File: config.mk
export PLATFORM = asap7
export DESIGN_NAME = alu_seq
export DESIGN_NICKNAME = d
export VERILOG_FILES = /design/src/rtl/alu_pkg.sv /design/src/rtl/alu_mul_iter.sv /design/src/rtl/alu_seq.sv
export SDC_FILE = /design/constraint.sdc
export NUM_CORES = 1
export LEC_CHECK = 0
export BUFFER_PORTS_ARGS = -buffer_cell BUFx2_ASAP7_75t_R
export CAP_MARGIN = 10
export CELL_PAD_IN_SITES_DETAIL_PLACEMENT = 0
export CELL_PAD_IN_SITES_GLOBAL_PLACEMENT = 1
export CORE_MARGIN = 1
export CORE_UTILIZATION = 49
export CORNER = TC
export DETAILED_ROUTE_END_ITERATION = 16
export PLACE_DENSITY = 0.9
export SLEW_MARGIN = 40
export SYNTH_ARGS = -nofsm -noshare
export SYNTH_HDL_FRONTEND = slang
export SYNTH_SLANG_ARGS = --single-unit
File: constraint.sdc
# times in ps, capacitances in fF
create_clock -name clk -period 666 [get_ports clk]
set_input_delay 99.9 -clock clk [delete_from_list [all_inputs] [get_ports clk]]
set_output_delay 99.9 -clock clk [all_outputs]
set_load 2 [all_outputs]
File: src/rtl/alu_pkg.sv
// Shared types for the sequential ALU: opcodes, flag bundle and FSM states.
package alu_pkg;

  localparam int unsigned OPCODE_W = 4;

  typedef enum logic [OPCODE_W-1:0] {
    OP_ADD = 4'b0000,
    OP_SUB = 4'b0001,
    OP_ADC = 4'b0010,
    OP_OR  = 4'b0011,
    OP_AND = 4'b0100,
    OP_XOR = 4'b0101,
    OP_NOT = 4'b0110,
    OP_SHL = 4'b0111,
    OP_SHR = 4'b1000,
    OP_ROL = 4'b1001,
    OP_ROR = 4'b1010,
    OP_SAR = 4'b1011,
    OP_SBB = 4'b1100,
    OP_MUL = 4'b1101,
    OP_CMP = 4'b1110,
    OP_MOV = 4'b1111
  } opcode_e;

  typedef struct packed {
    logic c;
    logic z;
    logic n;
    logic v;
  } flags_t;

  typedef enum logic {
    ST_IDLE     = 1'b0,
    ST_MUL_BUSY = 1'b1
  } state_e;

endpackage

File: src/rtl/alu_mul_iter.sv
// Iterative unsigned shift-add multiplier: one partial product per cycle,
// WIDTH cycles from start; done pulses for one cycle with prod valid.
module alu_mul_iter #(
  parameter int unsigned WIDTH = 8
) (
  input  logic               clk,
  input  logic               rst,
  input  logic               start,
  input  logic [WIDTH-1:0]   a,
  input  logic [WIDTH-1:0]   b,
  output logic               done,
  output logic [2*WIDTH-1:0] prod
);

  localparam int unsigned PW    = 2 * WIDTH;
  localparam int unsigned CNT_W = $clog2(WIDTH) + 1;

  logic             r_busy;
  logic [CNT_W-1:0] r_cnt;
  logic [PW-1:0]    r_acc;
  logic [PW-1:0]    r_mcand;
  logic [WIDTH-1:0] r_mplier;
  logic             r_done;

  // The start edge folds in partial product 0, so bit WIDTH-1 lands WIDTH-1 edges later.
  always_ff @(posedge clk) begin
    if (rst) begin
      r_busy   <= 1'b0;
      r_cnt    <= '0;
      r_acc    <= '0;
      r_mcand  <= '0;
      r_mplier <= '0;
      r_done   <= 1'b0;
    end else begin
      r_done <= 1'b0;
      if (start) begin
        r_acc    <= b[0] ? PW'(a) : '0;
        r_mcand  <= PW'(a) << 1;
        r_mplier <= b >> 1;
        r_cnt    <= CNT_W'(1);
        r_busy   <= 1'b1;
      end else if (r_busy) begin
        if (r_mplier[0]) begin
          r_acc <= r_acc + r_mcand;
        end
        r_mcand  <= r_mcand << 1;
        r_mplier <= r_mplier >> 1;
        r_cnt    <= r_cnt + CNT_W'(1);
        if (r_cnt == CNT_W'(WIDTH - 1)) begin
          r_busy <= 1'b0;
          r_done <= 1'b1;
        end
      end
    end
  end

  assign done = r_done;
  assign prod = r_acc;

endmodule

File: src/rtl/alu_seq.sv
// Handshaked WIDTH-bit ALU with persistent C/Z/N/V flags and an iterative MUL.
// Single-cycle ops complete on the accepting edge; MUL holds in_ready low.
module alu_seq
  import alu_pkg::*;
#(
  parameter int unsigned WIDTH = 8
) (
  input  logic                clk,
  input  logic                rst,
  input  logic                in_valid,
  output logic                in_ready,
  input  logic [OPCODE_W-1:0] opcode,
  input  logic [WIDTH-1:0]    input1,
  input  logic [WIDTH-1:0]    input2,
  output logic [WIDTH-1:0]    result,
  output logic                carryout,
  output logic                zero,
  output logic                negative,
  output logic                overflow,
  output logic                out_valid
);

  localparam int unsigned SHW = $clog2(WIDTH);
  localparam int unsigned W1  = WIDTH + 1;
  localparam int unsigned PW  = 2 * WIDTH;

  state_e           r_state;
  logic [WIDTH-1:0] r_result;
  flags_t           r_flags;
  logic             r_out_valid;
  logic             r_in_ready;

  state_e           w_state_nxt;
  logic [WIDTH-1:0] w_result_nxt;
  flags_t           w_flags_nxt;
  logic             w_out_valid_nxt;
  logic             w_in_ready_nxt;
  logic             w_accept;
  logic             w_mul_start;
  logic             w_mul_done;
  logic [PW-1:0]    w_mul_prod;

  opcode_e          w_op;
  logic [SHW-1:0]   w_amt;
  logic             w_amt_nz;
  logic             w_add_cin;
  logic             w_sub_bin;
  logic [W1-1:0]    w_sum;
  logic [W1-1:0]    w_diff;
  logic             w_add_v;
  logic             w_sub_v;
  logic [W1-1:0]    w_shl;
  logic [W1-1:0]    w_shr;
  logic [W1-1:0]    w_sar;
  logic [PW-1:0]    w_rol;
  logic [PW-1:0]    w_ror;
  logic [WIDTH-1:0] w_alu_res;
  logic [WIDTH-1:0] w_zn_val;
  flags_t           w_alu_flags;

  alu_mul_iter #(.WIDTH(WIDTH)) u_mul (
    .clk   (clk),
    .rst   (rst),
    .start (w_mul_start),
    .a     (input1),
    .b     (input2),
    .done  (w_mul_done),
    .prod  (w_mul_prod)
  );

  // Shared adder/subtractor and shifters; shifts carry an extra guard bit for carryout.
  always_comb begin
    w_op      = opcode_e'(opcode);
    w_amt     = input2[SHW-1:0];
    w_amt_nz  = |w_amt;
    w_add_cin = (w_op == OP_ADC) & r_flags.c;
    w_sub_bin = (w_op == OP_SBB) & r_flags.c;
    w_sum     = W1'(input1) + W1'(input2) + W1'(w_add_cin);
    w_diff    = W1'(input1) - W1'(input2) - W1'(w_sub_bin);
    w_add_v   = (input1[WIDTH-1] == input2[WIDTH-1]) && (w_sum[WIDTH-1] != input1[WIDTH-1]);
    w_sub_v   = (input1[WIDTH-1] != input2[WIDTH-1]) && (w_diff[WIDTH-1] != input1[WIDTH-1]);
    w_shl     = {1'b0, input1} << w_amt;
    w_shr     = {input1, 1'b0} >> w_amt;
    w_sar     = $signed({input1, 1'b0}) >>> w_amt;
    w_rol     = {input1, input1} << w_amt;
    w_ror     = {input1, input1} >> w_amt;
  end

  // Single-cycle result and flag selection.
  always_comb begin
    w_alu_res     = r_result;
    w_alu_flags   = '0;
    unique case (w_op)
      OP_ADD, OP_ADC: begin
        w_alu_res     = w_sum[WIDTH-1:0];
        w_alu_flags.c = w_sum[WIDTH];
        w_alu_flags.v = w_add_v;
      end
      OP_SUB, OP_SBB: begin
        w_alu_res     = w_diff[WIDTH-1:0];
        w_alu_flags.c = w_diff[WIDTH];
        w_alu_flags.v = w_sub_v;
      end
      OP_CMP: begin
        w_alu_flags.c = w_diff[WIDTH];
        w_alu_flags.v = w_sub_v;
      end
      OP_OR:  w_alu_res = input1 | input2;
      OP_AND: w_alu_res = input1 & input2;
      OP_XOR: w_alu_res = input1 ^ input2;
      OP_NOT: w_alu_res = ~input1;
      OP_MOV: w_alu_res = input2;
      OP_SHL: begin
        w_alu_res     = w_shl[WIDTH-1:0];
        w_alu_flags.c = w_shl[WIDTH];
      end
      OP_SHR: begin
        w_alu_res     = w_shr[WIDTH:1];
        w_alu_flags.c = w_shr[0];
      end
      OP_SAR: begin
        w_alu_res     = w_sar[WIDTH:1];
        w_alu_flags.c = w_sar[0];
      end
      OP_ROL: begin
        w_alu_res     = w_rol[PW-1:WIDTH];
        w_alu_flags.c = w_amt_nz & w_rol[WIDTH];
      end
      OP_ROR: begin
        w_alu_res     = w_ror[WIDTH-1:0];
        w_alu_flags.c = w_amt_nz & w_ror[WIDTH-1];
      end
      default: w_alu_res = r_result;
    endcase
    // CMP reports Z/N of the difference while leaving result untouched.
    w_zn_val      = (w_op == OP_CMP) ? w_diff[WIDTH-1:0] : w_alu_res;
    w_alu_flags.z = (w_zn_val == '0);
    w_alu_flags.n = w_zn_val[WIDTH-1];
  end

  // Next-state and registered-output logic.
  always_comb begin
    w_state_nxt     = r_state;
    w_result_nxt    = r_result;
    w_flags_nxt     = r_flags;
    w_out_valid_nxt = 1'b0;
    w_in_ready_nxt  = r_in_ready;
    w_mul_start     = 1'b0;
    w_accept        = in_valid && r_in_ready;
    unique case (r_state)
      ST_IDLE: begin
        if (w_accept) begin
          if (w_op == OP_MUL) begin
            w_mul_start    = 1'b1;
            w_in_ready_nxt = 1'b0;
            w_state_nxt    = ST_MUL_BUSY;
          end else begin
            w_result_nxt    = w_alu_res;
            w_flags_nxt     = w_alu_flags;
            w_out_valid_nxt = 1'b1;
          end
        end
      end
      ST_MUL_BUSY: begin
        if (w_mul_done) begin
          w_result_nxt    = w_mul_prod[WIDTH-1:0];
          w_flags_nxt.c   = |w_mul_prod[PW-1:WIDTH];
          w_flags_nxt.z   = (w_mul_prod[WIDTH-1:0] == '0);
          w_flags_nxt.n   = w_mul_prod[WIDTH-1];
          w_flags_nxt.v   = 1'b0;
          w_out_valid_nxt = 1'b1;
          w_in_ready_nxt  = 1'b1;
          w_state_nxt     = ST_IDLE;
        end
      end
      default: w_state_nxt = ST_IDLE;
    endcase
  end

  always_ff @(posedge clk) begin
    if (rst) begin
      r_state     <= ST_IDLE;
      r_result    <= '0;
      r_flags     <= '0;
      r_out_valid <= 1'b0;
      r_in_ready  <= 1'b1;
    end else begin
      r_state     <= w_state_nxt;
      r_result    <= w_result_nxt;
      r_flags     <= w_flags_nxt;
      r_out_valid <= w_out_valid_nxt;
      r_in_ready  <= w_in_ready_nxt;
    end
  end

  assign in_ready  = r_in_ready;
  assign out_valid = r_out_valid;
  assign result    = r_result;
  assign carryout  = r_flags.c;
  assign zero      = r_flags.z;
  assign negative  = r_flags.n;
  assign overflow  = r_flags.v;

endmodule

File: asap7_excerpts/config.mk
# Some lines of asap7/config.mk
# The design's config.mk overrides what is set with ?=.
export DONT_USE_CELLS          = *x1p*_ASAP7* *xp*_ASAP7*
export DONT_USE_CELLS          += SDF* ICG*
export MIN_ROUTING_LAYER       ?= M2
export MIN_CLK_ROUTING_LAYER   ?= M4
export MAX_ROUTING_LAYER       ?= M7
File: asap7_excerpts/tech.lef
# Some lines of asap7/lef/asap7_tech_1x_201209.lef
LAYER M2
  TYPE ROUTING ;
  DIRECTION HORIZONTAL ;
  WIDTH 0.018 ;
  PITCH 0.045 0.036 ;
END M2
LAYER M3
  TYPE ROUTING ;
  DIRECTION VERTICAL ;
  PITCH 0.036 ;
  WIDTH 0.018 ;
END M3
LAYER M4
  TYPE ROUTING ;
  DIRECTION HORIZONTAL ;
  PITCH 0.048 ;
  WIDTH 0.024 ;
END M4
LAYER M5
  TYPE ROUTING ;
  DIRECTION VERTICAL ;
  PITCH 0.048 ;
  WIDTH 0.024 ;
END M5
LAYER M6
  TYPE ROUTING ;
  DIRECTION HORIZONTAL ;
  PITCH 0.064 ;
  WIDTH 0.032 ;
END M6
LAYER M7
  TYPE ROUTING ;
  DIRECTION VERTICAL ;
  PITCH 0.064 ;
  WIDTH 0.032 ;
  TYPE ROUTING ;
  DIRECTION VERTICAL ;
END M7
# Some lines of asap7/lef/asap7sc7p5t_28_R_1x_220121a.lef
SITE asap7sc7p5t
  CLASS CORE ;
  SIZE 0.054 BY 0.270 ;
END asap7sc7p5t
File: asap7_excerpts/setRC.tcl
# Some lines of asap7/setRC.tcl
# kohm/um and fF/um, for estimates until the routed wires are extracted.
set_layer_rc -layer M2 -resistance 4.62311E-02 -capacitance 1.84542E-01
set_layer_rc -layer M3 -resistance 3.63251E-02 -capacitance 1.53955E-01
set_layer_rc -layer M4 -resistance 2.03083E-02 -capacitance 1.89434E-01
set_layer_rc -layer M5 -resistance 1.93005E-02 -capacitance 1.71593E-01
set_layer_rc -layer M6 -resistance 1.18619E-02 -capacitance 1.76146E-01
set_layer_rc -layer M7 -resistance 1.25311E-02 -capacitance 1.47030E-01
set_wire_rc -signal -resistance 3.23151E-02 -capacitance 1.73323E-01
set_wire_rc -clock -resistance 5.13971E-02 -capacitance 1.44549E-01
File: asap7_excerpts/cells.lib
/* Parts of the Liberty data used for synthesis and timing (excerpt, values as in the source).
   Cells: for some kinds of gate, the type with the most instances after synthesis (run 1). It also
   covers part of the worst setup path after synthesis (run 1). Delay tables are given for some arcs
   of that path. All files have the units and conditions of the first. Other cells, attributes and
   tables are omitted. */
/* asap7/lib/NLDM/asap7sc7p5t_AO_RVT_TT_nldm_211120.lib.gz */
library (asap7sc7p5t_AO_RVT_TT_nldm_211120) {
  delay_model : table_lookup;
  capacitive_load_unit (1,ff);
  leakage_power_unit : "1pW";
  time_unit : "1ps";
  voltage_unit : "1V";
  nom_temperature : 25;
  nom_voltage : 0.7;
  operating_conditions (PVT_0P7V_25C) {
    process : 1;
    temperature : 25;
    voltage : 0.7;
  }
  cell (AO21x1_ASAP7_75t_R) {
    area : 0.08748;
    leakage_power () {
      value : 121.333;
    }
    pin (Y) {
      direction : output;
      function : "(A1 * A2) + (B)";
    }
    pin (A1) {
      direction : input;
      capacitance : 0.556025;
    }
    pin (A2) {
      direction : input;
      capacitance : 0.57002;
    }
    pin (B) {
      direction : input;
      capacitance : 0.570737;
    }
  }
}
/* asap7/lib/NLDM/asap7sc7p5t_INVBUF_RVT_TT_nldm_220122.lib.gz */
library (asap7sc7p5t_INVBUF_RVT_TT_nldm_211120) {
  cell (INVx1_ASAP7_75t_R) {
    area : 0.04374;
    leakage_power () {
      value : 51.1588;
    }
    pin (Y) {
      direction : output;
      function : "!A";
    }
    pin (A) {
      direction : input;
      capacitance : 0.619928;
    }
  }
}
/* asap7/lib/NLDM/asap7sc7p5t_OA_RVT_TT_nldm_211120.lib.gz */
library (asap7sc7p5t_OA_RVT_TT_nldm_211120) {
  cell (OA211x2_ASAP7_75t_R) {
    area : 0.11664;
    leakage_power () {
      value : 158.446;
    }
    pin (Y) {
      direction : output;
      function : "(A1 * B * C) + (A2 * B * C)";
    }
    pin (A1) {
      direction : input;
      capacitance : 0.488092;
    }
    pin (A2) {
      direction : input;
      capacitance : 0.516908;
    }
    pin (B) {
      direction : input;
      capacitance : 0.393812;
    }
    pin (C) {
      direction : input;
      capacitance : 0.404454;
    }
  }
}
/* asap7/lib/NLDM/asap7sc7p5t_SEQ_RVT_TT_nldm_220123.lib */
library (asap7sc7p5t_SEQ_RVT_TT_nldm_220123) {
  cell (DFFHQNx1_ASAP7_75t_R) {
    area : 0.2916;
    leakage_power () {
      value : 229.737;
    }
    pin (QN) {
      direction : output;
      function : "IQN";
    }
    pin (CLK) {
      direction : input;
      capacitance : 0.474736;
    }
    pin (D) {
      direction : input;
      capacitance : 0.558822;
    }
    ff (IQN,IQNN) {
      clocked_on : "CLK";
      next_state : "!D";
    }
  }
}
/* asap7/lib/NLDM/asap7sc7p5t_SIMPLE_RVT_TT_nldm_211120.lib.gz */
library (asap7sc7p5t_SIMPLE_RVT_TT_nldm_211120) {
  lu_table_template (delay_template_7x7_x1) {
    variable_1 : input_net_transition;
    variable_2 : total_output_net_capacitance;
  }
  cell (AND2x2_ASAP7_75t_R) {
    area : 0.08748;
    pin (Y) {
      direction : output;
      function : "(A * B)";
      timing () {
        related_pin : "B";
        timing_sense : positive_unate;
        timing_type : combinational;
        cell_fall (delay_template_7x7_x1) {
          index_1 ("5, 10, 20, 40, 80, 160, 320");
          index_2 ("1.44, 2.88, 5.76, 11.52, 23.04, 46.08, 92.16");
          values ( \
            "19.0076, 22.1021, 27.4, 37.0981, 55.9564, 93.4625, 168.359", \
            "20.6979, 23.8095, 29.1045, 38.8141, 57.6798, 95.1968, 170.106", \
            "24.3725, 27.4639, 32.7735, 42.4365, 61.305, 98.8263, 173.737", \
            "30.8326, 34.0313, 39.3245, 49.0644, 67.8802, 105.382, 180.273", \
            "39.9316, 43.3393, 48.9381, 58.8166, 77.7734, 115.191, 190.062", \
            "52.7046, 56.5145, 62.5248, 72.6568, 91.5942, 129.17, 203.843", \
            "70.514, 74.9035, 81.5415, 92.181, 111.274, 148.692, 223.792" \
          );
        }
      }
    }
    pin (A) {
      direction : input;
      capacitance : 0.483326;
    }
    pin (B) {
      direction : input;
      capacitance : 0.526322;
    }
  }
  cell (NAND2x1_ASAP7_75t_R) {
    area : 0.08748;
    leakage_power () {
      value : 91.2355;
    }
    pin (Y) {
      direction : output;
      function : "(!A) + (!B)";
    }
    pin (A) {
      direction : input;
      capacitance : 0.990183;
    }
    pin (B) {
      direction : input;
      capacitance : 0.990331;
    }
  }
  cell (NOR2x1_ASAP7_75t_R) {
    area : 0.08748;
    pin (Y) {
      direction : output;
      function : "(!A * !B)";
      timing () {
        related_pin : "B";
        timing_sense : negative_unate;
        timing_type : combinational;
        cell_fall (delay_template_7x7_x1) {
          index_1 ("5, 10, 20, 40, 80, 160, 320");
          index_2 ("0.72, 1.44, 2.88, 5.76, 11.52, 23.04, 46.08");
          values ( \
            "7.43746, 9.9339, 14.7059, 24.0768, 42.7838, 80.1094, 154.764", \
            "9.06089, 11.5417, 16.4448, 25.7787, 44.5342, 81.8424, 156.466", \
            "11.6821, 14.8341, 19.867, 29.299, 48.0189, 85.2409, 159.968", \
            "15.2783, 19.5744, 26.2043, 36.3938, 55.0684, 92.5107, 166.811", \
            "20.1884, 25.9605, 35.1044, 48.7026, 69.7167, 107.044, 181.205", \
            "26.9752, 34.8514, 47.2917, 66.0905, 94.0984, 135.964, 210.14", \
            "36.3657, 47.0843, 63.6853, 89.4632, 127.108, 184.665, 268.804" \
          );
        }
      }
    }
    pin (A) {
      direction : input;
      capacitance : 1.00136;
    }
    pin (B) {
      direction : input;
      capacitance : 1.01718;
    }
  }
}
### Yosys cells after proc, flatten, opt, wreduce, memory -nomap -nowiden

Index checks and enable logic that the tools add are counted.

* add/subtract/negate cells: 6
* eq/ne operators: 24
* shift-type cells: 5
* muxes and demuxes: 39
* bitwise operators: 10
* reductions and logical operators: 18

Operator list (number)
* one-hot mux 8 bit (12 select lines): 1
* two-way mux 16 bit: 3
* two-way mux 8 bit: 5
* == test 4 bit (second input constant): 8
* == test 4 x 3 -> 1 bit (second input constant): 5
* two-way mux 9 bit: 2
* adder 16 bit: 1
* logical NOT 8 bit: 2
* two-way mux 1 bit: 16
* one-hot mux 8 bit (2 select lines): 1
* << shifter 16 x 3 -> 16 bit: 1
* right shift 16 x 3 -> 8 bit: 1
* two-way mux 7 bit: 2
* two-way mux 4 bit: 3
* adder 8 x 8 -> 9 bit: 1
* adder 9 x 1 -> 9 bit: 1
* OR reduction 3 bit: 3
* << shifter 8 x 3 -> 9 bit: 1
* right shift 9 x 3 -> 9 bit: 1
* >>> shifter 9 x 3 -> 9 bit: 1
* subtractor 8 x 8 -> 9 bit: 1
* subtractor 9 x 1 -> 9 bit: 1
* AND 8 bit: 1
* == test 4 x 2 -> 1 bit (second input constant): 2
* other kinds (21): 38

* flip-flop bits (word level): 59
* input port bits: 23
* output and inout port bits: 14

### Logic depth before layout (Yosys ltp)

Gate-level depths: netlist (run 1).

* word-level depth: 9
* gate-level depth with buffers: 18
* mapped depth without buffers: 17

### By module

Synthesis (run 1) repeated with hierarchy kept, for this count alone.

* cell total of the unflattened synthesis: 867
* area, all modules: 99.057 µm²

Modules (own cells, without submodules)
* alu_seq: times used 1, cells an instance 518, area an instance 55.958 µm², sequential area each 4.374 µm²
* alu_mul_iter: times used 1, cells an instance 349, area an instance 43.098 µm², sequential area each 12.830 µm²

### Worst setup path before layout (run 1)

No wires, ideal clock.

* path type: in2reg
* start: in opcode[0]
* end: reg r_flags, in the netlist zero
* setup time: 17.0 ps
* arrival: 600.3 ps
* required time: 649.0 ps
* path slack: 48.7 ps
* stages: 18
* path buffers: 1
* cell sequence: BUFx6f > NOR2x1 > AND2x2 > AND3x1 > FAx1 > INVx1 > MAJx2 > MAJx2 > FAx1 > FAx1 > MAJx2 > MAJx2 > XNOR2x2 > NOR2x1 > OR4x1 > AOI22x1 > AND4x1 > AO21x2

* cells in the longest elaborated chain, start to end: 9
* elaborated cells on any way between the ends: 30

RTL lines
* start: declaration: line alu_seq.sv:12 `input logic [OPCODE_W-1:0] opcode,`
* == test 4 bit / == test 4 x 2 -> 1 bit (equally long branches): line alu_seq.sv:77, alu_seq.sv:93, alu_seq.sv:76
* AND 1 bit, on equally long branches: line alu_seq.sv:77, alu_seq.sv:76
* subtractor 9 x 1 -> 9 bit / adder 9 x 1 -> 9 bit (equally long branches): line alu_seq.sv:79, alu_seq.sv:78
* one-hot mux 8 bit (12 select lines): line alu_seq.sv:93 `unique case (w_op)`
* two-way mux 8 bit: line alu_seq.sv:136 `w_zn_val = (w_op == OP_CMP) ? w_diff[WIDTH-1:0] : w_alu_res;`
* logical NOT 8 bit: line alu_seq.sv:137 `w_alu_flags.z = (w_zn_val == '0);`
* two-way mux 4 bit: line alu_seq.sv:153 `if (w_op == OP_MUL) begin`
* two-way mux 4 bit: line alu_seq.sv:152 `if (w_accept) begin`
* one-hot mux 4 bit (2 select lines): line alu_seq.sv:150 `unique case (r_state)`
* end signal: assignment: line alu_seq.sv:190 `r_flags <= w_flags_nxt;`
* end: declaration: line alu_seq.sv:29 `flags_t r_flags;`

Several ways; a longest one is shown, not always the timed one. The select of a mux whose other input is x is not followed.
A chain may end at the register's enable or synchronous reset.

### Worst setup path after layout (run 1)

Ends and elaborated chain as after synthesis.

### The excerpt's cells in the synthesized netlist (run 1)

Cells by type
* OA211x2: number 61, area 7.115 µm²
* DFFHQNx1: number 59, area 17.204 µm²
* NAND2x1: number 59, area 5.161 µm²
* AO21x1: number 57, area 4.986 µm²
* INVx1: number 56, area 2.449 µm²
* AND2x2: number 46, area 4.024 µm²
* NOR2x1: number 29, area 2.537 µm²
* types not in the excerpt (41): number 384, area 44.265 µm²
* total: number 751, area 87.742 µm²

### Slew, load and delay along the worst setup path after synthesis (run 1)

No wires, ideal clock.

* path type: in2reg
* input arrival: 99.9 ps

Arcs
* BUFx6f: arc A->Y, edge in and out rise->rise, slew at the input 0.0 ps, output load 7.71 fF, arc delay 16.8 ps, output arrival 116.7 ps
* NOR2x1: arc A->Y, edge in and out rise->fall, slew at the input 15.6 ps, output load 3.56 fF, arc delay 22.0 ps, output arrival 138.7 ps
* AND2x2: arc B->Y, edge in and out fall->fall, slew at the input 30.0 ps, output load 3.42 fF, arc delay 31.7 ps, output arrival 170.4 ps
* AND3x1: arc C->Y, edge in and out fall->fall, slew at the input 16.7 ps, output load 1.49 fF, arc delay 22.2 ps, output arrival 192.6 ps
* FAx1: arc CI->CON, edge in and out fall->rise, slew at the input 13.4 ps, output load 2.11 fF, arc delay 32.3 ps, output arrival 224.9 ps
* INVx1: arc A->Y, edge in and out rise->fall, slew at the input 56.2 ps, output load 0.96 fF, arc delay 16.7 ps, output arrival 241.6 ps
* MAJx2: arc C->Y, edge in and out fall->fall, slew at the input 18.8 ps, output load 0.96 fF, arc delay 30.1 ps, output arrival 271.6 ps
* MAJx2: arc C->Y, edge in and out fall->fall, slew at the input 10.9 ps, output load 1.49 fF, arc delay 29.1 ps, output arrival 300.8 ps
* FAx1: arc CI->CON, edge in and out fall->rise, slew at the input 12.6 ps, output load 2.45 fF, arc delay 34.7 ps, output arrival 335.5 ps
* FAx1: arc CI->CON, edge in and out rise->fall, slew at the input 61.8 ps, output load 2.46 fF, arc delay 41.7 ps, output arrival 377.2 ps
* MAJx2: arc C->Y, edge in and out fall->fall, slew at the input 52.3 ps, output load 0.96 fF, arc delay 38.0 ps, output arrival 415.2 ps
* MAJx2: arc C->Y, edge in and out fall->fall, slew at the input 10.9 ps, output load 2.89 fF, arc delay 32.6 ps, output arrival 447.8 ps
* XNOR2x2: arc B->Y, edge in and out fall->rise, slew at the input 17.2 ps, output load 1.02 fF, arc delay 30.9 ps, output arrival 478.7 ps
* NOR2x1: arc B->Y, edge in and out rise->fall, slew at the input 10.8 ps, output load 0.55 fF, arc delay 8.7 ps, output arrival 487.4 ps
* OR4x1: arc C->Y, edge in and out fall->fall, slew at the input 16.6 ps, output load 2.00 fF, arc delay 45.0 ps, output arrival 532.3 ps
* AOI22x1: arc A1->Y, edge in and out fall->rise, slew at the input 22.9 ps, output load 0.55 fF, arc delay 16.8 ps, output arrival 549.2 ps
* AND4x1: arc B->Y, edge in and out rise->rise, slew at the input 19.7 ps, output load 0.57 fF, arc delay 30.3 ps, output arrival 579.5 ps
* AO21x2: arc A2->Y, edge in and out rise->rise, slew at the input 14.0 ps, output load 0.56 fF, arc delay 20.8 ps, output arrival 600.3 ps

* arrival: 600.3 ps
* required time: 649.0 ps
* path slack: 48.7 ps

==> flow_metrics.py, run 1 <==
metrics = {
    "worst_setup_path": {
        "worst_ep_arrival_time_ps": 639,
        "ff2ff_setup_slack_ps": 103,
        "endpoint_kind": "flip-flop",
        "rr_worst_depth": 16,
        "cp-start-kind": "input pin",
        "path_class": "in2reg",
        "r2r_end": "zero$_SDFFE_PP0P_",
        "cp.required_ps": 714,
        "cp_max_fo": 6,
        "r2r_start": "carryout$_SDFFE_PP0P_",
    },
    "synthesis": {
        "synthTopCellsByArea": "DFFHQNx1 (20%), OA211x2 (8.1%), NAND2x1 (5.9%)",
        "synth_comb_area_leader": "compound AO/OA/AOI/OAI gates",
        "yosys.area.top_type": "DFFHQNx1",
        "yosysWarnings": 1,
        "synth_seq_area_share": 0.196,
        "ys_seq_elements": 59,
        "synthesis.area_um2": 87.7,
        "synth_compound_area_frac": 0.333,
        "synth_nets": 785,
        "synth.top_cell.area_share": 0.196,
        "synthDistinctLibCells": 48,
        "avgSynthCellArea_um2": 0.117,
        "synthAdderAreaFrac": 0.0615,
        "synth-xor-area-share": 0.0548,
        "synth-simple-area-share": 0.257,
        "syn_inst": 751,
    },
    "global_routing": {
        "grt_pass1_vias": 6430,
        "grt_max_degree": 42,
        "overflow": 0,
        "grt_usage": 0.116,
        "grt_pass1_wl_um": 3450,
    },
    "timing": {
        "worst_slew_pin_slew_ps": 141,
        "finalClockSkew_ps": 4.74,
        "fmax_ghz": 1.69,
        "finalMaxSlewViolations": 0,
        "fin_crit_ps": 591,
        "setup_tns_ps": 0,
        "fin_crit_sh": 0.888,
        "grt_setup_unrepaired": "false",
        "hold_ws_ps": 52.6,
        "setup_viol": 0,
        "finalHoldViolCount": 0,
        "relSlewSlack": 0.560,
    },
    "worst_hold_path": {
        "min_from": "u_mul.r_cnt[3]$_SDFFE_PP0P_",
        "min_path_type": "reg2reg",
        "hold_path_depth": 1,
        "hold_path_end": "u_mul.done$_SDFF_PP0_",
    },
    "clock_network": {
        "hold_buffers": 0,
        "cts_max_path_buffers": 2,
        "clkLatencyLatePin_ps": 62,
        "htreeDepth": 3,
        "cts_buffers": 9,
        "clock_sinks": 59,
        "cts_setup_buffers": 0,
        "clk_pin_slew_ps": 22,
        "cts_tree": "built",
        "post_cts_resized": 0,
        "clockRootBuffer": "BUFx4",
    },
    "routing": {
        "post_drt_wl_per_cell_um": 2.64,
        "vias": 7444,
        "first_pass_iters": 4,
        "postRouteAntennaNets": 0,
        "drc_errors": 0,
        "first_iter_violations": 306,
        "wirelength_um": 2250,
        "post_drt_via_cell_ratio": 8.73,
    },
    "die": {
        "rows": 49,
        "dieArea_um2": 237,
        "die_x_um": 15.4,
        "core_area_um2": 176,
        "fp.dieH_um": 15.4,
        "pin_count": 37,
        "start_util": 0.497,
    },
    "layout": {
        "syn_to_final_growth_pct": 3.84,
        "final_cells": 853,
        "nets": 784,
        "drive_gt1_frac": 0.416,
        "insertedDiodeCount": 0,
        "design_area_um2": 91.1,
    },
    "power": {
        "p_leak_nw": 82.8,
        "switching_power_w": 0.000102,
        "power_w": 0.000316,
        "p_int_w": 0.000214,
        "p_comb_frac": 0.328,
        "swShare": 0.323,
        "p_seq_frac": 0.358,
        "powerDensity_mw_per_mm2": 3470,
        "p_clk_frac": 0.314,
        "vdd_drop_max_v": 0.00119,
    },
    "place": {
        "port_buffers": 36,
        "placement.cell_area_um2": 89.0,
        "place_congestion": 0.658,
        "placedCellCount": 837,
        "place_hpwl_um": 1700,
    },
    "job": {
        "maxCapViolCount": 0,
    },
    "status": {
        "status": "finished, final reports clean",
    },
}
[worst max-delay path, stage by stage]
cell and delay, ps:
BUFx2 16, NOR2x1 23, AND2x2 38, AND3x1 26
FAx1 34, INVx1 18, MAJx2 31, MAJx2 30
FAx1 40, FAx1 49, MAJx2 40, MAJx2 33
XNOR2x2 32, NOR2x1 9, OR4x1 48, AOI22x1 18
AND4x1 31, AO21x2 21
[placed cells by master, fill, tap and decap left out, types with 3 or more instances in the layout]
cell type	n
AOI21x1	18
AND2x2	46
MAJx2	24
OA211x2	61
AND5x1	5
OA222x2	4
INVx5	3
NOR2x1	29
XOR2x2	10
INVx1	54
AOI22x1	6
INVx2	8
OAI21x1	15
AO22x1	4
BUFx3	11
BUFx2	36
AOI211x1	4
DFFHQNx1	58
OR2x2	10
AO32x1	13
FAx1	11
OA22x2	7
OA21x2	44
NAND2x1	59
OR4x1	10
AO21x1	57
OR3x1	26
AO221x1	10
AND3x1	39
XNOR2x2	20
BUFx4	9
AND4x1	14
OR5x1	4
[power groups by stage]
stage	Clock, W	Combinational, W	Sequential (W)
global placement	0	0.000101	0.000118
CTS	0.0000993	0.000102	0.000113
global route	0.000103	0.000107	0.000113
finish	0.0000993	0.000104	0.000113
detailed placement	0	0.000102	0.000118
floorplan	0	0.0000896	0.000117
[flip-flops by register name, indices dropped and copies added, names as in the netlist]
register,flops
carryout,1
negative,1
u_mul.r_mplier,7
r_state,1
u_mul.prod,16
u_mul.r_cnt,4
overflow,1
u_mul.r_busy,1
in_ready,1
out_valid,1
result,8
u_mul.done,1
zero,1
u_mul.r_mcand,15
[synth_stat cells, drive strengths merged]
| cell type | number |
|---|---|
| AO33 | 1 |
| AO22 | 4 |
| INV | 65 |
| AND2 | 46 |
| FA | 11 |
| OR5 | 4 |
| OAI22 | 2 |
| AO221 | 10 |
| OR4 | 10 |
| OA221 | 1 |
| AOI21 | 18 |
| OA33 | 1 |
| DFFHQN | 59 |
| OA21 | 44 |
| AND5 | 5 |
| AO32 | 13 |
| AOI211 | 4 |
| XOR2 | 10 |
| AO21 | 58 |
| BUF | 61 |
| AOI221 | 2 |
| NOR2 | 31 |
| OA222 | 4 |
| OR3 | 26 |
| AO222 | 1 |
| AND4 | 14 |
| OA22 | 7 |
| AND3 | 39 |
| OA211 | 61 |
| OAI21 | 15 |
| AOI22 | 6 |
| MAJ | 24 |
| AO211 | 2 |
| NAND2 | 61 |
| XNOR2 | 20 |
| OR2 | 10 |
| NOR3 | 1 |
[worst max-delay path by stage]
| stage | from | end | slack, ps | cells past startpoint |
|---|---|---|---|---|
| global placement | opcode[0] | zero$_SDFFE_PP0P_ | 29 | 18 |
| detailed placement | opcode[0] | zero$_SDFFE_PP0P_ | 18 | 18 |
| finish | opcode[0] | zero$_SDFFE_PP0P_ | 75 | 18 |
| CTS | opcode[0] | zero$_SDFFE_PP0P_ | 84 | 18 |
| floorplan | opcode[0] | zero$_SDFFE_PP0P_ | 49 | 18 |
| global route | opcode[0] | zero$_SDFFE_PP0P_ | 66 | 18 |
[metrics by stage]
| stage | setup slack [ps] | util |
|---|---|---|
| 2_1_floorplan | 48.7 | - |
| 3_3_place_gp | 29.0 | 0.502 |
| 3_5_place_dp | 17.7 | 0.504 |
| 4_1_cts | 83.6 | 0.516 |
| 5_1_grt | 66.1 | 0.516 |
| 6_report | 74.9 | 0.516 |
[per-layer routing]
metal / vias up / wire (µm) / GRT usage
M7: - / 0 / 0
M6: 0 / 0 / 0
M5: 2 / 43 / 0.0188
M4: 53 / 345 / 0.0363
M3: 737 / 1080 / 0.226
M2: 3966 / 787 / 0.281
M1: 2686 / - / -
[layout make-up]
type / instances / area (µm²)
inverters: 65 / 3.09
well taps: 98 / 2.86
flip-flops and latches: 59 / 17.2
repair buffers: 49 / 3.85
multi-input cells: 566 / 61.9
clock buffers: 13 / 1.88
clock inverters: 3 / 0.277
fillers: 891 / 85.4
[cell families after synthesis]
logic type,Yosys count
and+or+nand+nor,247
xor gates and xnor gates,30
AOI/OAI and AO/OA,254
adders and majority gates,35
buffers and inverters,126
DFF,59
No activity file was read; power rests on OpenSTA's default activity.
==> inputs of run 2 (changes only) <==
Settings changed: CORE_UTILIZATION 49 to 53, PLACE_DENSITY 0.9 to 0.95.
Clock period 666 ps to 710 ps, I/O delays scaled along.
==> flow_metrics.py, run 2 (synthesis results as in run 1) <==
metrics = {
    "timing": {
        "fmax_ghz": 1.70,
        "fin_crit_sh": 0.830,
        "fin_crit_ps": 589,
        "hold_ws_ps": 51.4,
        "grt_setup_unrepaired": "false",
        "relSlewSlack": 0.598,
        "worst_slew_pin_slew_ps": 129,
        "setup_tns_ps": 0,
        "finalHoldViolCount": 0,
        "setup_viol": 0,
        "finalMaxSlewViolations": 0,
        "finalClockSkew_ps": 4.13,
    },
    "power": {
        "powerDensity_mw_per_mm2": 3200,
        "vdd_drop_max_v": 0.00108,
        "p_leak_nw": 82.9,
        "power_w": 0.000291,
    },
    "place": {
        "placedCellCount": 833,
        "place_hpwl_um": 1660,
        "place_congestion": 0.663,
        "port_buffers": 36,
    },
    "routing": {
        "first_iter_violations": 255,
        "vias": 7328,
        "drc_errors": 0,
        "dr_wl_m4_um": 338,
        "wirelength_um": 2210,
        "wl_m3_um": 1060,
        "post_drt_via_cell_ratio": 8.63,
        "wl_m2_um": 747,
        "postRouteAntennaNets": 0,
        "post_drt_wl_per_cell_um": 2.60,
        "first_pass_iters": 4,
    },
    "global_routing": {
        "grt_usage": 0.118,
        "overflow": 0,
        "grt_pass1_vias": 6401,
        "grt_pass1_wl_um": 3360,
        "grt_max_degree": 38,
    },
    "clock_network": {
        "cts_setup_buffers": 0,
        "htreeDepth": 3,
        "post_cts_resized": 0,
        "cts_max_path_buffers": 2,
        "clk_pin_slew_ps": 22,
        "clkLatencyLatePin_ps": 62,
        "clock_sinks": 59,
        "hold_buffers": 0,
        "clockRootBuffer": "BUFx4",
        "cts_tree": "built",
        "cts_buffers": 9,
    },
    "worst_setup_path": {
        "cpPeakStageDelay_ps": 48,
        "cpMostUsedCell": "MAJx2",
        "worst_ep_arrival_time_ps": 645,
        "ff2ff_setup_slack_ps": 150,
        "endpoint_kind": "flip-flop",
        "crit_path_cell_trace": "BUFx2, NOR2x1, AND2x2, AND3x1, FAx1, INVx1, MAJx2, MAJx2, FAx1, FAx1, MAJx2, MAJx2, XNOR2x2, NOR2x1, OR4x1, AO22x1, AO221x1, AND2x2",
        "rr_worst_depth": 16,
        "r2r_end": "negative$_SDFFE_PP0P_",
        "r2r_start": "carryout$_SDFFE_PP0P_",
        "path_class": "in2reg",
        "cp_max_fo": 6,
        "cp-start-kind": "input pin",
        "critPathSlowestCell": "OR4x1",
        "cp.required_ps": 766,
    },
    "worst_hold_path": {
        "min_from": "u_mul.r_cnt[3]$_SDFFE_PP0P_",
        "hold_path_end": "u_mul.done$_SDFF_PP0_",
        "hold_path_depth": 1,
        "min_path_type": "reg2reg",
    },
    "status": {
        "status": "finished, final reports clean",
    },
    "layout": {
        "syn_to_final_growth_pct": 3.66,
        "multi_input_area_um2": 61.9,
        "nets": 784,
        "final_common_cell": "OA211x2",
        "fin_util": 0.560,
        "layout_common_cells": "OA211x2 (61), NAND2x1 (59), DFFHQNx1 (58)",
        "insertedDiodeCount": 0,
        "seq_area_um2": 17.2,
        "final_cells": 849,
        "drive_gt1_frac": 0.415,
        "largest_reg_flops": 16,
        "nFillCells": 817,
    },
    "die": {
        "fp.dieH_um": 14.9,
        "rows": 47,
        "start_util": 0.540,
        "pin_count": 37,
        "dieArea_um2": 221,
        "die_x_um": 14.9,
        "core_area_um2": 162,
    },
    "job": {
        "maxCapViolCount": 0,
    },
}
-- run 2: cell count changes in the layout (fill, tap and decap cells not counted), sizes merged --
cell / delta
BUF: +1
INV: -1
-- run 2: layout make-up --
type | instances | share of cell area
Multi-Input combinational cell | 566 | 0.681
Sequential cell | 59 | 0.189
Timing Repair Buffer | 49 | 0.0436
Inverter | 65 | 0.0338
Tap cell | 94 | 0.0301
Clock buffer | 14 | 0.0205
Clock inverter | 2 | 0.00160
-- run 2: metrics by stage --
step | setup WS (ps) | instance area, µm²
2_1_floorplan | 86.1 | 87.7
3_3_place_gp | 67.3 | 88.4
3_5_place_dp | 58.3 | 88.9
4_1_cts | 125 | 91.0
5_1_grt | 108 | 91.0
6_report | 121 | 91.0
-- run 2: power breakdown --
part	internal [W]	switching (W)	leakage, nW	total, W
clock network	0.0000501	0.0000378	2.59	0.0000879
logic	0.0000444	0.0000523	67.3	0.0000968
registers	0.000103	0.00000339	13.1	0.000106
-- run 2: layer usage --
metal | share of wire | track usage
M3 | 0.48 | 0.227
M6 | 0.0023 | 0
M7 | 0 | 0
M5 | 0.023 | 0.0242
M4 | 0.15 | 0.0388
M2 | 0.34 | 0.281
-- run 2: worst max-delay path, delay by kind of cell --
kind	cells	cell delay (ps)
compound gates	2	58
xor+xnor	1	32
fa+ha+maj	7	249
buf+inv	2	35
simple gates	6	162
-- run 2: worst max-delay path by stage --
stage               from                     to  depth (start not counted)
2_1_floorplan  opcode[0]      zero$_SDFFE_PP0P_                         18
3_3_place_gp   opcode[0]      zero$_SDFFE_PP0P_                         18
3_5_place_dp   opcode[0]      zero$_SDFFE_PP0P_                         18
4_1_cts        opcode[0]  negative$_SDFFE_PP0P_                         18
5_1_grt        opcode[0]      zero$_SDFFE_PP0P_                         18
6_report       opcode[0]  negative$_SDFFE_PP0P_                         18
==> inputs of run 3 (changes only) <==
Settings changed: CORE_UTILIZATION 53 to 44, PLACE_DENSITY 0.95 to 0.86.
Clock period 710 ps to 492 ps, I/O delays scaled along.
==> flow_metrics.py, run 3 (synthesis results as in run 1) <==
metrics = {
    "status": {
        "status": "finished, violations left",
        "violations": "setup timing",
    },
    "layout": {
        "insertedDiodeCount": 0,
        "syn_to_final_growth_pct": 9.02,
        "design_area_um2": 95.7,
        "final_cells": 909,
        "nets": 834,
        "fin_util": 0.483,
        "drive_gt1_frac": 0.456,
        "largest_reg_flops": 16,
        "nFillCells": 1049,
        "layout_common_cells": "OA211x2 (61), BUFx3 (61), NAND2x1 (59), DFFHQNx1 (59), AO21x1 (57)",
    },
    "power": {
        "power_w": 0.000424,
        "p_leak_nw": 89.9,
        "vdd_drop_max_v": 0.00327,
        "powerDensity_mw_per_mm2": 4430,
    },
    "clock_network": {
        "cts_max_path_buffers": 2,
        "htreeDepth": 3,
        "clk_pin_slew_ps": 23,
        "cts_buffers": 9,
        "clkLatencyLatePin_ps": 64,
        "hold_buffers": 0,
        "cts_tree": "built",
        "clockRootBuffer": "BUFx4",
        "clock_sinks": 59,
    },
    "worst_hold_path": {
        "min_from": "rst",
        "min_path_type": "in2reg",
        "hold_path_depth": 2,
        "hold_path_end": "u_mul.r_mplier[6]$_SDFFE_PP0P_",
    },
    "die": {
        "dieArea_um2": 260,
        "die_x_um": 16.1,
        "start_util": 0.443,
        "rows": 52,
        "pin_count": 37,
        "fp.dieH_um": 16.1,
        "core_area_um2": 198,
    },
    "worst_setup_path": {
        "rr_worst_depth": 15,
        "crit_path_cell_trace": "INVx2, AND3x4, FAx1, INVx1, MAJx2, MAJx2, FAx1, FAx1, AO32x1, AOI21x1, AND5x1, OA211x2, AND5x1, AO32x1, AO21x2",
        "r2r_end": "zero$_SDFFE_PP0P_",
        "ff2ff_setup_slack_ps": -24,
        "cp_max_fo": 2,
        "critPathSlowestCell": "DFFHQNx1",
        "r2r_start": "carryout$_SDFFE_PP0P_",
        "cpPeakStageDelay_ps": 61,
        "endpoint_kind": "flip-flop",
        "path_class": "reg2reg",
        "cpMostUsedCell": "FAx1",
        "cp.required_ps": 546,
        "worst_ep_arrival_time_ps": 570,
        "cp-start-kind": "flip-flop",
    },
    "job": {
        "maxCapViolCount": 0,
    },
    "routing": {
        "vias": 7626,
        "post_drt_wl_per_cell_um": 2.49,
        "postRouteAntennaNets": 0,
        "wirelength_um": 2270,
        "post_drt_via_cell_ratio": 8.39,
        "first_iter_violations": 192,
        "drc_errors": 0,
        "first_pass_iters": 4,
    },
    "timing": {
        "finalMaxSlewViolations": 0,
        "fin_crit_sh": 1.05,
        "fin_crit_ps": 516,
        "relSlewSlack": 0.542,
        "finalClockSkew_ps": 4.75,
        "worst_slew_pin_slew_ps": 147,
        "grt_setup_unrepaired": "true",
        "setup_viol": 4,
        "fmax_ghz": 1.94,
        "setup_ws_ps": -24.0,
        "finalHoldViolCount": 0,
    },
    "global_routing": {
        "grt_usage": 0.102,
        "grt_max_degree": 41,
        "grt_pass1_wl_um": 3400,
        "overflow": 0,
        "grt_pass1_vias": 6305,
    },
    "place": {
        "dpl_worst_slack_ps": -75.8,
        "placedCellCount": 883,
        "port_buffers": 36,
        "placement.cell_area_um2": 92.7,
        "place_hpwl_um": 1710,
        "place_congestion": 0.613,
    },
}
## run 3: cell count changes in the layout (fill, tap and decap cells not counted), moves of 3 or more
cell / before / now
BUFx4f: 3 / 0
INVx2: 7 / 10
INVx1: 55 / 52
BUFx3: 9 / 61
INVx5: 1 / 4
## run 3: routing by layer
layer	global-route usage	vias up	wire length, µm
M1	-	2784	-
M3	0.209	621	1120
M5	0.0165	0	33
M4	0.0270	47	294
M7	0	-	0
M6	0	0	0
M2	0.242	4174	817
## run 3: layout make-up
class,count,area (µm²),share of cell area
clock buffer,12,1.50,0.0157
clock inverter,4,0.379,0.00396
inverter,65,3.12,0.0326
multi-input combinational,566,62.2,0.650
sequential,59,17.2,0.180
tap,104,3.03,0.0317
timing repair buffer,99,8.25,0.0863
## run 3: through the flow
stage / setup TNS [ps] / hold slack, ps
finish: -57.4 / 43.2
CTS: -62.8 / 41.4
detailed placement: -458 / 55.6
global route: -124 / 41.6
global placement: -400 / 54.3
floorplan: -407 / 53.0
## run 3: worst max-delay path, delay by kind of cell, from the launching register on
family                   cells  cell delay, ps
buffers and inverters        2              29
AO/OA/AOI/OAI                5             132
adder cells (fa/ha/maj)      5             178
AND/OR/NAND/NOR              3             105
flip-flops                   1              61
## run 3: worst max-delay path by stage
stage | startpoint | end | slack [ps] | cells after the start
2_1_floorplan | opcode[0] | zero$_SDFFE_PP0P_ | -85 | 18
3_5_place_dp | opcode[3] | zero$_SDFFE_PP0P_ | -76 | 18
5_1_grt | carryout$_SDFFE_PP0P_ | zero$_SDFFE_PP0P_ | -33 | 15
3_3_place_gp | opcode[3] | zero$_SDFFE_PP0P_ | -70 | 18
4_1_cts | carryout$_SDFFE_PP0P_ | zero$_SDFFE_PP0P_ | -22 | 16
6_report | carryout$_SDFFE_PP0P_ | zero$_SDFFE_PP0P_ | -24 | 15
## run 3: repair_timing
item,CTS,global route
setup buffers,5,6
hold endpoints to repair,0,0
pin swaps,17,18
gates resized for setup,3,1
endpoints found under the setup margin,6,7
## run 3: power by group
part           switching [W]  internal, W
Clock              0.0000595    0.0000615
Sequential        0.00000402     0.000148
Combinational      0.0000782    0.0000721
Total               0.000142     0.000282
